===== config.mk =====
export PLATFORM = ihp-sg13g2
export DESIGN_NAME = bcd_scan_counter_flat
export DESIGN_NICKNAME = d
export VERILOG_FILES = /design/src/rtl/bcd_scan_counter_if.sv /design/src/rtl/bcd_scan_counter.sv /design/src/flat_wrapper.sv
export SDC_FILE = /design/constraint.sdc
export NUM_CORES = 1
export LEC_CHECK = 0
export BUFFER_PORTS_ARGS = -buffer_cell sg13g2_buf_2
export CAP_MARGIN = 20
export CORE_UTILIZATION = 37
export DETAILED_ROUTE_END_ITERATION = 7
export SLEW_MARGIN = 30
export SYNTH_ARGS = -nofsm -noshare
export SYNTH_HDL_FRONTEND = slang
export SYNTH_SLANG_ARGS = --single-unit

===== constraint.sdc =====
create_clock -name Clk -period 1.5 [get_ports Clk]
set_input_delay 0 -clock Clk [delete_from_list [all_inputs] [get_ports Clk]]
set_output_delay 0 -clock Clk [all_outputs]
set_load 0.005 [all_outputs]

===== src/rtl/bcd_scan_counter_if.sv =====
// Control and display bundle for the BCD scan counter.
// The master drives count control; the slave returns count and scan lines.
interface bcd_scan_counter_if;
   logic        En;
   logic        Up;
   logic        Load;
   logic [15:0] LoadVal;
   logic [15:0] Count;
   logic        Carry;
   logic [3:0]  Bcd;
   logic [3:0]  An;

   modport master (
      output En, Up, Load, LoadVal,
      input  Count, Carry, Bcd, An
   );

   modport slave (
      input  En, Up, Load, LoadVal,
      output Count, Carry, Bcd, An
   );
endinterface


===== src/rtl/bcd_scan_counter.sv =====
// Four-digit BCD up/down counter with a multiplexed digit scanner.
// Define BCD_SCAN_BLANK_EN to blank leading zeros on the digit selects.
module bcd_scan_counter #(
   parameter int TICK_DIV = 50_000_000,
   parameter int SCAN_DIV = 100_000
) (
   input logic              Clk,
   input logic              Rst,
   bcd_scan_counter_if.slave bus
);
   localparam int TW = (TICK_DIV > 1) ? $clog2(TICK_DIV) : 1;
   localparam int SW = (SCAN_DIV > 1) ? $clog2(SCAN_DIV) : 1;
   localparam logic [TW-1:0] TICK_LAST = TW'(TICK_DIV - 1);
   localparam logic [SW-1:0] SCAN_LAST = SW'(SCAN_DIV - 1);

   logic [TW-1:0] tick_cnt;
   logic          tick;
   logic [15:0]   count_q;
   logic          carry_q;
   logic [15:0]   load_clean;
   logic [15:0]   step_val;
   logic          wrap;
   logic [SW-1:0] scan_cnt;
   logic          scan_last;
   logic [1:0]    idx;
   logic [1:0]    idx_n;
   logic [3:0]    an_n;
   logic [3:0]    an_q;
   logic [3:0]    bcd_q;

   assign tick = bus.En && (tick_cnt == TICK_LAST);

   always_ff @(posedge Clk) begin
      if (Rst || bus.Load)
         tick_cnt <= '0;
      else if (bus.En)
         tick_cnt <= tick ? '0 : tick_cnt + TW'(1);
   end

   always_comb begin
      load_clean = '0;
      for (int i = 0; i < 4; i++)
         load_clean[4*i +: 4] = (bus.LoadVal[4*i +: 4] > 4'd9) ?
                                4'd0 : bus.LoadVal[4*i +: 4];
   end

   // Ripple the carry/borrow digit by digit; it survives only past 9s or 0s.
   always_comb begin
      logic [3:0] d;
      step_val = count_q;
      wrap     = 1'b1;
      for (int i = 0; i < 4; i++) begin
         d = count_q[4*i +: 4];
         if (wrap) begin
            if (bus.Up) begin
               if (d == 4'd9) begin
                  step_val[4*i +: 4] = 4'd0;
               end else begin
                  step_val[4*i +: 4] = d + 4'd1;
                  wrap = 1'b0;
               end
            end else begin
               if (d == 4'd0) begin
                  step_val[4*i +: 4] = 4'd9;
               end else begin
                  step_val[4*i +: 4] = d - 4'd1;
                  wrap = 1'b0;
               end
            end
         end
      end
   end

   always_ff @(posedge Clk) begin
      if (Rst) begin
         count_q <= '0;
         carry_q <= 1'b0;
      end else begin
         carry_q <= 1'b0;
         if (bus.Load) begin
            count_q <= load_clean;
         end else if (tick) begin
            count_q <= step_val;
            carry_q <= wrap;
         end
      end
   end

   assign scan_last = (scan_cnt == SCAN_LAST);
   assign idx_n     = scan_last ? idx + 2'd1 : idx;

`ifdef BCD_SCAN_BLANK_EN
   logic [3:1] lead;
   always_comb begin
      lead[3] = (count_q[15:12] == 4'd0);
      lead[2] = lead[3] && (count_q[11:8] == 4'd0);
      lead[1] = lead[2] && (count_q[7:4] == 4'd0);
      an_n    = ~(4'b0001 << idx_n);
      if (idx_n != 2'd0 && lead[idx_n])
         an_n = 4'b1111;
   end
`else
   always_comb begin
      an_n = ~(4'b0001 << idx_n);
   end
`endif

   // Select and digit register together so An and Bcd always agree.
   always_ff @(posedge Clk) begin
      if (Rst) begin
         scan_cnt <= '0;
         idx      <= 2'd0;
         an_q     <= 4'b1110;
         bcd_q    <= 4'd0;
      end else begin
         scan_cnt <= scan_last ? '0 : scan_cnt + SW'(1);
         idx      <= idx_n;
         an_q     <= an_n;
         bcd_q    <= count_q[{idx_n, 2'b00} +: 4];
      end
   end

   assign bus.Count = count_q;
   assign bus.Carry = carry_q;
   assign bus.An    = an_q;
   assign bus.Bcd   = bcd_q;
endmodule


===== src/flat_wrapper.sv =====
// flat-port wrapper written by rule: the top's interface ports become plain ports
module bcd_scan_counter_flat 
#(
   parameter int TICK_DIV = 50_000_000,
   parameter int SCAN_DIV = 100_000
)
  (Clk, Rst, bus_En, bus_Up, bus_Load, bus_LoadVal, bus_Count, bus_Carry, bus_Bcd, bus_An);
  bcd_scan_counter_if bus_i ();
  input logic Clk;
  input logic Rst;
  input wire logic [$bits(bus_i.En)-1:0] bus_En;
  input wire logic [$bits(bus_i.Up)-1:0] bus_Up;
  input wire logic [$bits(bus_i.Load)-1:0] bus_Load;
  input wire logic [$bits(bus_i.LoadVal)-1:0] bus_LoadVal;
  output wire logic [$bits(bus_i.Count)-1:0] bus_Count;
  output wire logic [$bits(bus_i.Carry)-1:0] bus_Carry;
  output wire logic [$bits(bus_i.Bcd)-1:0] bus_Bcd;
  output wire logic [$bits(bus_i.An)-1:0] bus_An;
  assign bus_i.En = bus_En;
  assign bus_i.Up = bus_Up;
  assign bus_i.Load = bus_Load;
  assign bus_i.LoadVal = bus_LoadVal;
  assign bus_Count = bus_i.Count;
  assign bus_Carry = bus_i.Carry;
  assign bus_Bcd = bus_i.Bcd;
  assign bus_An = bus_i.An;
  bcd_scan_counter #(.TICK_DIV(TICK_DIV), .SCAN_DIV(SCAN_DIV)) u_core (.Clk(Clk), .Rst(Rst), .bus(bus_i));
endmodule

### Yosys cells after proc, flatten, opt, wreduce, memory -nomap -nowiden

Index checks and enable logic that the tools add are counted.

| cells by class | value |
|---|---|
| add/subtract/negate cells | 11 |
| multiply operators | 0 |
| divide/modulo/power cells | 0 |
| order comparisons | 4 |
| eq/ne operators | 6 |
| shift operators | 2 |
| mux-type cells | 37 |
| bitwise gates (word level) | 3 |
| reduce and logical (&&, ||, !) cells | 15 |

Operators by type and width:

| operator | number |
|---|---|
| 2-to-1 mux 4 bit | 19 |
| 2-to-1 mux 16 bit | 2 |
| adder 26 x 1 -> 26 bit (second input constant) | 1 |
| equality test 26 bit (second input constant) | 1 |
| 2-to-1 mux 26 bit | 1 |
| adder 17 x 1 -> 17 bit (second input constant) | 1 |
| equality test 17 bit (second input constant) | 1 |
| adder 4 x 1 -> 4 bit (second input constant) | 4 |
| equality test 4 bit (second input constant) | 4 |
| greater-than comparator 4 bit (second input constant) | 4 |
| zero test 4 bit | 4 |
| variable part select 16 x 5 -> 4 bit | 1 |
| subtractor 4 x 1 -> 4 bit (second input constant) | 4 |
| 2-to-1 mux 1 bit | 14 |
| nonzero test 2 bit | 4 |
| AND reduction 2 bit | 3 |
| inverter 4 bit | 1 |
| OR reduction 4 bit | 1 |
| left shift 1 x 2 -> 4 bit (first input constant) | 1 |
| adder 2 x 1 -> 2 bit (second input constant) | 1 |
| 2-to-1 mux 2 bit | 1 |
| inverter 1 bit | 2 |
| OR reduction 2 bit | 1 |
| logical AND 1 bit | 1 |
| logical OR 1 bit | 1 |

| storage, ports and cells | value |
|---|---|
| register bits after elaboration | 70 |
| bits in latches | 0 |
| RAM bits | 0 |
| memory bits (read-only) | 0 |
| word-level logic and storage cells | 88 |
| memories | 0 |

### Depth between registers and ports, before layout

Gate-level depths: netlist (run 1).

| logic depth | value |
|---|---|
| depth after elaboration | 8 |
| depth in mapped cells | 9 |
| mapped depth without buffers | 6 |

### Least setup slack after synthesis (run 1)

No wires, ideal clock.

| path | value |
|---|---|
| path kind | reg-to-reg |
| from | register u_core.tick_cnt[1] |
| to | register u_core.tick_cnt[21] |
| library setup time | 0.120 ns |
| arrival | 1.203 ns |
| data required time | 1.380 ns |
| path slack | 0.177 ns |
| stages on the path, launching flop included | 9 |
| path buffers | 2 |
| period minus slack after synthesis | 1.323 ns |
| cell sequence | dfrbpq_1 -> and4_1 -> buf_1 -> nand4_1 -> buf_2 -> nor4_2 -> and4_1 -> xnor2_1 -> nor2_1 |

| on the way | value |
|---|---|
| longest elaborated chain between the ends | 3 |
| elaborated cells on any way between the ends | 4 |
| those cells by class | add/sub: 1; eq/ne: 1; mux: 1; reduce/logical: 1 |

RTL lines:

| element | RTL line | RTL |
|---|---|---|
| start, declared | bcd_scan_counter.sv:16 | `logic [TW-1:0] tick_cnt;` |
| start signal, assigned | bcd_scan_counter.sv:37 | `tick_cnt <= tick ? '0 : tick_cnt + TW'(1);` |
| parallel branches: the longest is 2 deep, another holds adder 26 x 1 -> 26 bit | - |  |
| 2-to-1 mux 26 bit (*) | bcd_scan_counter.sv:37 |  |

Mark *: on every way between the ends.
A chain may end at the register's enable or synchronous reset.

==> results of run 1 <==
-- tightest hold or removal path, cell delays in order --
cell	delay [ns]
buf_2	0.06
buf_2	0.11
nor3_1	0.05
a21oi_1	0.05
nor4_1	0.05
nand3_1	0.05
buf_2	0.11
nor2b_1	0.05
-- metal layers --
layer,up-vias,part of all wire (%)
Metal4,0,3.7
Metal2,1581,59
Metal5,-,0
Metal3,94,37
Metal1,2006,-
-- logic make-up (layout without fill, tap and decap cells) --
group / count (synthesis) / count (layout) / synth area share [%]
simple gates: 234 / 234 / 27.5
other cells: 1 / 70 / 0.0964
flops: 70 / 70 / 45.5
compound gates: 74 / 74 / 9.66
mux: 11 / 11 / 2.65
xor+xnor: 49 / 49 / 9.44
buf+inv: 52 / 168 / 5.16
-- final cells by class --
class / instances / area share [%]
Multi-Input combinational cell: 368 / 37.9
Tie cell: 70 / 5.18
Sequential cell: 70 / 35.0
Inverter: 17 / 0.943
Timing Repair Buffer: 124 / 12.9
Clock inverter: 10 / 0.555
Clock buffer: 17 / 7.64
-- worst min path at each step --
stage          slack (ns)  depth (start not counted)             from                   end
2_1_floorplan         0.1                          2  bus_LoadVal[13]  u_core.bus.Count[13]
3_3_place_gp         0.18                          3  bus_LoadVal[12]  u_core.bus.Count[12]
3_5_place_dp         0.18                          3  bus_LoadVal[14]  u_core.bus.Count[14]
4_1_cts              0.25                          3              Rst   u_core.bus.Count[1]
5_1_grt              0.27                          3              Rst   u_core.bus.Count[1]
6_report             0.26                          8           bus_Up      u_core.bus.Carry
-- layout by cell type, fill, tap and decap left out, drive strengths merged, types with 7 or more instances in the layout --
| cell | instances |
|---|---|
| and3 | 8 |
| nand4 | 12 |
| nand2 | 38 |
| dlygate4sd3 | 27 |
| nor2b | 8 |
| buf | 114 |
| nor4 | 8 |
| inv | 27 |
| and4 | 7 |
| nor3 | 25 |
| nand2b | 10 |
| o21ai | 33 |
| a21oi | 27 |
| mux2 | 11 |
| or2 | 10 |
| xnor2 | 24 |
| dfrbpq | 70 |
| tiehi | 70 |
| nor2 | 80 |
| xor2 | 25 |
| nand3 | 19 |
-- power by group through the flow --
stage / Sequential [uW] / Clock [uW] / Combinational (uW)
final: 2580 / 2310 / 310
after global routing: 2580 / 2420 / 344
after CTS: 2580 / 2360 / 304
after detailed placement: 2600 / 0 / 260
after global placement: 2600 / 0 / 255
after floorplan: 2590 / 0 / 180
-- timing repair --
| item | 4_1_cts | 5_1_grt |
|---|---|---|
| setup endpoints to repair | 0 | 22 |
| endpoints found under the hold margin | 19 | 0 |
| hold buffers | 27 | 0 |
| gates resized for setup | 0 | 4 |
| setup buffers | 0 | 6 |
-- state kept, by name, indices dropped and copies added, names as in the netlist --
name              flops
u_core.bus.Bcd        4
u_core.bus.Carry      1
u_core.idx            2
u_core.bus.Count     16
u_core.bus.An         4
u_core.tick_cnt      26
u_core.scan_cnt      17
-- metrics by stage --
step | std cells | hold slack [ns]
2_1_floorplan | 560 | 0.0956
3_3_place_gp | 616 | 0.183
3_5_place_dp | 616 | 0.184
4_1_cts | 670 | 0.255
5_1_grt | 676 | 0.269
6_report | 676 | 0.263
==> reports/results.tsv, run 1 <==
stage	metric	value	unit
sta	Setup WS post-layout	0.102	ns
place	HPWL after DPL	10600	um
routing	DRT antenna net count	0	
finish	layout cell share with drive strength beyond 1	11.8	%
worst_setup_path	R2R setup slack	0.13	ns
worst_setup_path	Critical Path RT	1.67	ns
routing	Metal2 Wirelength	8500	um
global_route	busiest grt layer	Metal2	
power_and_ir_drop	switching share of power	17.0	%
die	Die Footprint	31600	um^2
die	num ports	46	
finish	Reg area	3430	um^2
sta	pins over their fanout limit	1	
place	PortBufs	45	
clock_network	CTS tree	built	
global_route	vias in the first global route	3592	
synth	#FFs+latches synth	70	
sta	RSZ-0062 raised after global routing	true	
worst_setup_path	Buf/Inv on CP	5	
global_route	Metal2 global-route usage	17.6	%
global_route	GRT Total Usage	6.36	%
place	placed cell area	8500	um^2
synth	main flop type after synthesis	dfrbpq_1	
synth	Cell Area, Synth	7530	um^2
clock_network	CTS clk-pin slew, worst paths	0.03	ns
power_and_ir_drop	Clk network pwr share	44.4	%
finish	Final Cell Area	9810	um^2
worst_setup_path	worst path cell trace	dlygate4sd3_1 -> buf_2 -> inv_1 -> buf_1 -> nand2_1 -> nor2_1 -> nand2_1 -> dlygate4sd3_1 -> o21ai_1	
synth	cells after synthesis	491	
finish	final core occ	49.4	%
worst_setup_path	slowest cell delay on critical path	0.41	ns
clock_network	H-tree levels	4	
worst_setup_path	CP max stage cell	dlygate4sd3_1	
sta	period utilisation layout	93.2	%
clock_network	CTS sink count	70	
sta	worst slew pin tran	0.292	ns
worst_setup_path	Crit path arrival time	1.57	ns
routing	DR vias	3681	
power_and_ir_drop	Max IR drop VDD	24.8	mV
finish	Synth-to-Final Area Change	30.2	%
finish	Inserted Diodes	0	
synth	share of the synthesized area in the top cell type	45.5	%
synth	top-count cell post-synth	nor2_1	
die	number of cell rows	37	
place	Final GP Congestion	0.490	
die	Die Ht	178	um
sta	final setup vio count	0	
die	Die X	178	um
global_route	Metal4 usage	0	%
power_and_ir_drop	Pint	4320	uW
finish	filler cell count in the final layout	1150	
power_and_ir_drop	Leak	0.687	uW
worst_setup_path	CP endpoint	u_core.bus.Count[13]	
place	Placement Setup Slack	0.0519	ns
routing	Metal4 WL	532	um
worst_setup_path	reg2reg start	u_core.tick_cnt[4]	
power_and_ir_drop	Pwr Total	5200	uW
synth	Seq/Total Area, Yosys	45.5	%
synth	commonest cells in the netlist	nor2_1, dfrbpq_1, nand2_1	
outcome	run status	complete, but fails checks	
worst_setup_path	CP Depth	9	
sta	max-slew violation total from the final report	0	
global_route	GR Util Metal3	8.83	%
global_route	maximum number of pins on one net before global-route repair	17	
finish	area occupied by multi-input gates	3710	um^2
clock_network	cts bufs inserted	17	
routing	post-DR vias/cell	5.45	
power_and_ir_drop	Flop pwr share	49.7	%
routing	WL Metal3	5420	um
power_and_ir_drop	Cell Pwr Density	530	nW/um^2
routing	Wirelength per Cell	21.4	um
sta	Fin Clk Skew	0.0186	ns
worst_setup_path	worst reg2reg path endpoint	u_core.bus.Count[3]	
synth	post-synthesis cell type count	32	
clock_network	Clock Latency Late Sink	0.30	ns
finish	final net count	689	
clock_network	clk buf depth	2	
synth	top cells by area, synth	dfrbpq_1, nor2_1, xor2_1	
synth	average size of a mapped cell	15.3	um^2
die	num tapcells	0	
global_route	GRT overflow	0	
sta	Peak Freq	0.715	GHz
global_route	initial antenna violation count	0	
flow_run	Max-cap violations	0	
worst_setup_path	Worst setup SP type	input pin	
die	starting density of the core	37.9	%
clock_network	root buf cell	buf_8	
routing	final WL	14500	um
sta	minimum clock period after layout	1.40	ns
worst_setup_path	beginning of the critical path	Rst	
worst_setup_path	crit-path max FO	8	
die	core area	19900	um^2
sta	Post-Route Setup TNS	0	ns
sta	slew margin rel.	88.4	%
worst_setup_path	CP Class	in -> reg	
synth	Synth warnings	1	
worst_setup_path	Register-to-Register Path Depth	8	
routing	Residual DRC	0	
worst_setup_path	crit end category	register	
routing	DRT iter0 DRCs	234	
outcome	failing checks	max-fanout violations	
routing	Detailed Routing Iterations Pass 1	4	
worst_setup_path	cell family with the largest share of critical-path delay	buffers and inverters	
sta	Final Hold Viols	0	
global_route	first-pass GRT wire length	22800	um
power_and_ir_drop	Comb pwr share	6.0	%
synth	largest area contributor in the netlist	dfrbpq_1	
min_path	worst hold path class	in -> reg	
power_and_ir_drop	switching power	883	uW
No activity file was read; power rests on OpenSTA's default activity.
==> run 2: changes to the inputs <==
Settings changed: ABC_AREA set to 0, CTS_BUF_LIST set to sg13g2_buf_16.
Clock period 1.5 ns to 1.6 ns, I/O delays scaled along.
==> run 2 against run 1 <==
Against the previous run: the flow still finishes with violations (max-fanout violations); clock power shrank 6%; clock skew decreased by 0.015 ns; worst hold slack got worse by 0.24 ns; combinational power fell by 14%; critical path type is now reg -> reg.
==> reports/results.tsv, run 2 (synthesis gave the netlist of run 1 again) <==
stage	metric	value	unit
sta	Post-Route Setup TNS	0	ns
place	Placement Setup Slack	0.135	ns
die	Die X	178	um
power_and_ir_drop	Max IR drop VDD	28.8	mV
finish	layout cell share with drive strength beyond 1	11.4	%
routing	Detailed Routing Iterations Pass 1	4	
finish	filler cell count in the final layout	1162	
sta	slew margin rel.	85.6	%
sta	worst slew pin tran	0.360	ns
routing	DRT iter0 DRCs	273	
global_route	maximum number of pins on one net before global-route repair	17	
routing	DR vias	3608	
flow_run	Max-cap violations	0	
die	Die Ht	178	um
sta	Setup WS post-layout	0.139	ns
global_route	vias in the first global route	3550	
place	HPWL after DPL	10700	um
routing	Metal2 Wirelength	8330	um
global_route	initial antenna violation count	0	
finish	max reg flops	26	
clock_network	CTS clk-pin slew, worst paths	0.02	ns
sta	minimum clock period after layout	1.46	ns
global_route	GRT Total Usage	6.17	%
routing	Residual DRC	0	
routing	post-DR vias/cell	5.57	
finish	most flop-heavy register	u_core.tick_cnt	
die	num tapcells	0	
sta	Fin Clk Skew	0.00343	ns
die	starting density of the core	37.9	%
global_route	first-pass GRT wire length	22500	um
clock_network	CTS tree	built	
sta	Final Hold Viols	0	
min_path	Worst Hold Depth	4	
finish	Inserted Diodes	0	
routing	Wirelength per Cell	21.4	um
finish	area occupied by multi-input gates	3710	um^2
worst_setup_path	Critical Path RT	1.69	ns
die	Die Footprint	31600	um^2
worst_setup_path	Register-to-Register Path Depth	6	
sta	final setup vio count	0	
power_and_ir_drop	Leak	0.703	uW
sta	Peak Freq	0.685	GHz
place	Final GP Congestion	0.495	
min_path	worst hold path class	in -> reg	
worst_setup_path	CP Class	reg -> reg	
routing	final WL	13800	um
clock_network	clk buf depth	2	
finish	leading cell type in the layout, fill and taps excluded	nor2_1	
sta	max-slew violation total from the final report	0	
clock_network	H-tree levels	4	
clock_network	root buf cell	buf_16	
finish	Synth-to-Final Area Change	25.9	%
die	num ports	46	
finish	commonest non-fill, non-tap cells in the layout	nor2_1, dfrbpq_1, tiehi	
worst_setup_path	crit end category	register	
power_and_ir_drop	Cell Pwr Density	513	nW/um^2
die	number of cell rows	37	
clock_network	cts bufs inserted	17	
clock_network	CTS sink count	70	
finish	Reg area	3430	um^2
global_route	GRT overflow	0	
routing	DRT antenna net count	0	
worst_setup_path	Worst setup SP type	register	
sta	pins over their fanout limit	1	
clock_network	Clock Latency Late Sink	0.21	ns
worst_setup_path	crit-path max FO	5	
outcome	failing checks	max-fanout violations	
finish	final net count	661	
sta	period utilisation layout	91.3	%
routing	Metal4 WL	329	um
worst_setup_path	Crit path arrival time	1.55	ns
place	PortBufs	45	
outcome	run status	complete, but fails checks	
die	core area	19900	um^2
routing	WL Metal3	5180	um
sta	RSZ-0062 raised after global routing	false	
-- run 2: cell count changes in the layout (fill, tap and decap cells not counted), sizes merged --
| cell | change |
|---|---|
| buf | -13 |
| dlygate4sd3 | -15 |
-- run 2: path summary, 6_finish.rpt --
| check | start | to | slack, ns |
|---|---|---|---|
| min reg2reg | u_core.tick_cnt[23] | u_core.tick_cnt[23] | 0.31 |
| max reg2reg | u_core.tick_cnt[9] | u_core.tick_cnt[21] | 0.14 |
| max | u_core.tick_cnt[9] | u_core.tick_cnt[21] | 0.14 |
| min | bus_LoadVal[15] | u_core.bus.Count[13] | 0.02 |
-- run 2: final cells by class --
cell class | instances | area share (%)
clock inverter | 10 | 0.574
sequential | 70 | 36.2
multi-input combinational | 368 | 39.1
tie | 70 | 5.36
timing repair buffer | 96 | 9.74
clock buffer | 17 | 8.13
inverter | 17 | 0.976
-- run 2: power by group --
group | switching (uW) | internal [uW] | total (uW)
logic | 152 | 117 | 268
clock network | 628 | 1550 | 2180
registers | 22.0 | 2400 | 2420
total | 802 | 4060 | 4870
-- run 2: critical path, stage by stage (launching register included) --
cell,delay [ns]
dfrbpq_1,0.23
and4_1,0.20
nand4_1,0.25
nor4_2,0.30
and4_1,0.24
xnor2_1,0.09
nor2_1,0.04
-- run 2: routing by layer --
layer / share of wire [%] / GRT usage, % / vias to the layer above
Metal5: 0 / 0 / -
Metal4: 2.4 / 0.129 / 0
Metal3: 37 / 8.24 / 66
Metal2: 60 / 17.4 / 1585
Metal1: - / - / 1957
-- run 2: through the flow --
| step | hold WS, ns | cell area [um^2] | std cells | total power (uW) | utilization, % |
|---|---|---|---|---|---|
| floorplan | 0.0956 | 8030 | 560 | 2600 | - |
| global placement | 0.186 | 8460 | 609 | 2680 | 42.6 |
| detailed placement | 0.183 | 8460 | 609 | 2680 | 42.6 |
| CTS | 0.00236 | 9490 | 648 | 4900 | 47.7 |
| global route | 0.0267 | 9490 | 648 | 5010 | 47.7 |
| finish | 0.0206 | 9490 | 648 | 4870 | 47.7 |
-- run 2: timing repair --
action | 4_1_cts | 5_1_grt
setup buffers | 0 | 0
resized for setup | 0 | 0
setup endpoints to repair | 0 | 3
hold buffers | 12 | 0
endpoints found under the hold margin | 12 | 0
==> run 3: changes to the inputs <==
Settings changed: CELL_PAD_IN_SITES_DETAIL_PLACEMENT set to 0, CELL_PAD_IN_SITES_GLOBAL_PLACEMENT set to 2, CORE_MARGIN set to 35, PLACE_DENSITY_LB_ADDON set to 0.1.
==> run 3 against run 2 <==
Against the previous run: the run still ends with max-fanout violations unresolved; first-iteration DRC count decreased by 64%; maximum frequency decreased by 1.1%; critical path depth increased by 2; critical path type unchanged; highest routed layer unchanged.
==> reports/results.tsv, run 3 (synthesis gave the netlist of run 1 again) <==
stage	metric	value	unit
min_path	min-delay src	bus_Load	
global_route	first-pass GRT wire length	23200	um
sta	worst hold slack	0.0236	ns
place	placed cell area	8450	um^2
worst_setup_path	Critical Path RT	1.68	ns
sta	final setup vio count	0	
sta	period utilisation layout	92.3	%
finish	Inserted Diodes	0	
die	num tapcells	0	
finish	commonest non-fill, non-tap cells in the layout	nor2_1, dfrbpq_1, tiehi	
global_route	GRT Total Usage	4.45	%
place	Final GP Congestion	0.506	
global_route	vias in the first global route	3761	
die	Die X	213	um
routing	DRT iter0 DRCs	99	
sta	max-slew violation total from the final report	0	
flow_run	Max-cap violations	0	
clock_network	CTS tree	built	
worst_setup_path	crit-path max FO	6	
finish	layout cell share with drive strength beyond 1	10.7	%
routing	DR vias	3508	
clock_network	cts bufs inserted	17	
worst_setup_path	Worst setup SP type	register	
finish	leading cell type in the layout, fill and taps excluded	nor2_1	
place	HPWL after DPL	11500	um
clock_network	root buf cell	buf_16	
clock_network	Clock Latency Late Sink	0.22	ns
outcome	run status	complete, but fails checks	
die	starting density of the core	37.8	%
worst_setup_path	Register-to-Register Path Depth	8	
global_route	GRT overflow	0	
min_path	hold endpoint	u_core.bus.Count[7]	
clock_network	H-tree levels	4	
sta	Final Hold Viols	0	
die	number of cell rows	37	
min_path	worst hold path class	in -> reg	
routing	Detailed Routing Iterations Pass 1	4	
sta	worst slew pin tran	0.304	ns
die	num ports	46	
power_and_ir_drop	Pwr Total	4870	uW
routing	final WL	14700	um
power_and_ir_drop	Leak	0.701	uW
finish	most flop-heavy register	u_core.tick_cnt	
die	Die Footprint	45200	um^2
sta	pins over their fanout limit	1	
sta	Post-Route Setup TNS	0	ns
power_and_ir_drop	Cell Pwr Density	512	nW/um^2
die	Die Ht	213	um
die	core area	19900	um^2
clock_network	CTS sink count	70	
sta	Peak Freq	0.677	GHz
min_path	Worst Hold Depth	3	
global_route	initial antenna violation count	0	
worst_setup_path	Crit path arrival time	1.56	ns
worst_setup_path	reg2reg start	u_core.tick_cnt[3]	
outcome	failing checks	max-fanout violations	
sta	Fin Clk Skew	0.00541	ns
routing	Wirelength per Cell	22.4	um
routing	post-DR vias/cell	5.36	
worst_setup_path	R2R setup slack	0.12	ns
worst_setup_path	CP Class	reg -> reg	
finish	Synth-to-Final Area Change	26.3	%
worst_setup_path	crit end category	register	
routing	DRT antenna net count	0	
routing	Residual DRC	0	
place	PortBufs	45	
finish	final net count	668	
finish	max reg flops	26	
clock_network	clk buf depth	2	
sta	RSZ-0062 raised after global routing	true	
clock_network	CTS clk-pin slew, worst paths	0.02	ns
worst_setup_path	worst reg2reg path endpoint	u_core.bus.Count[0]	
sta	minimum clock period after layout	1.48	ns
sta	slew margin rel.	87.9	%
finish	Final Cell Area	9510	um^2
global_route	maximum number of pins on one net before global-route repair	17	
power_and_ir_drop	Max IR drop VDD	10.7	mV
-- run 3: final cells by class --
cell class	count	area, um^2
timing repair buffer	103	951
clock inverter	10	54.4
sequential	70	3430
multi-input combinational	368	3710
clock buffer	17	771
tie	70	508
fill	1184	10400
inverter	17	92.5
-- run 3: through the flow --
| stage | worst slack (ns) | util (%) | cells |
|---|---|---|---|
| 6_report | 0.123 | 47.7 | 655 |
| 5_1_grt | -0.00469 | 47.7 | 655 |
| 4_1_cts | 0.0972 | 47.6 | 652 |
| 3_5_place_dp | 0.108 | 42.4 | 612 |
| 3_3_place_gp | 0.150 | 42.4 | 612 |
| 2_1_floorplan | 0.277 | - | 560 |
-- run 3: worst max-delay path: stages, from the launching register on --
cell	delay [ns]
dfrbpq_1	0.22
and4_1	0.20
nand4_1	0.21
nor3_1	0.16
buf_2	0.17
buf_1	0.14
xor2_1	0.12
nor2_1	0.04
nor3_1	0.08
-- run 3: worst max-delay path by stage --
stage | endpoint | start | slack [ns] | depth (start not counted)
floorplan | u_core.tick_cnt[21] | u_core.tick_cnt[1] | 0.28 | 8
global placement | u_core.bus.Count[13] | u_core.bus.Count[3] | 0.15 | 7
detailed placement | u_core.bus.Count[10] | u_core.tick_cnt[3] | 0.11 | 7
CTS | u_core.bus.Count[0] | u_core.tick_cnt[3] | 0.1 | 8
global route | u_core.bus.Bcd[0] | u_core.scan_cnt[0] | -0.005 | 7
finish | u_core.bus.Count[0] | u_core.tick_cnt[3] | 0.12 | 8
-- run 3: timing repair --
action | CTS | global route
gates resized for setup | 0 | 1
setup endpoints to repair | 0 | 4
hold buffers | 13 | 0
setup buffers | 0 | 3
endpoints found under the hold margin | 13 | 0
-- run 3: routing by layer --
metal	wire, um	share of wire (%)	track usage, %	up-vias
Metal5	0	0	0	-
Metal4	51	0.35	0	0
Metal3	7000	48	7.59	14
Metal2	7620	52	10.5	1526
Metal1	-	-	-	1968
-- run 3: where the power goes --
group | switching (uW) | internal (uW)
Combinational | 149 | 115
Clock | 637 | 1550
Sequential | 23.4 | 2400
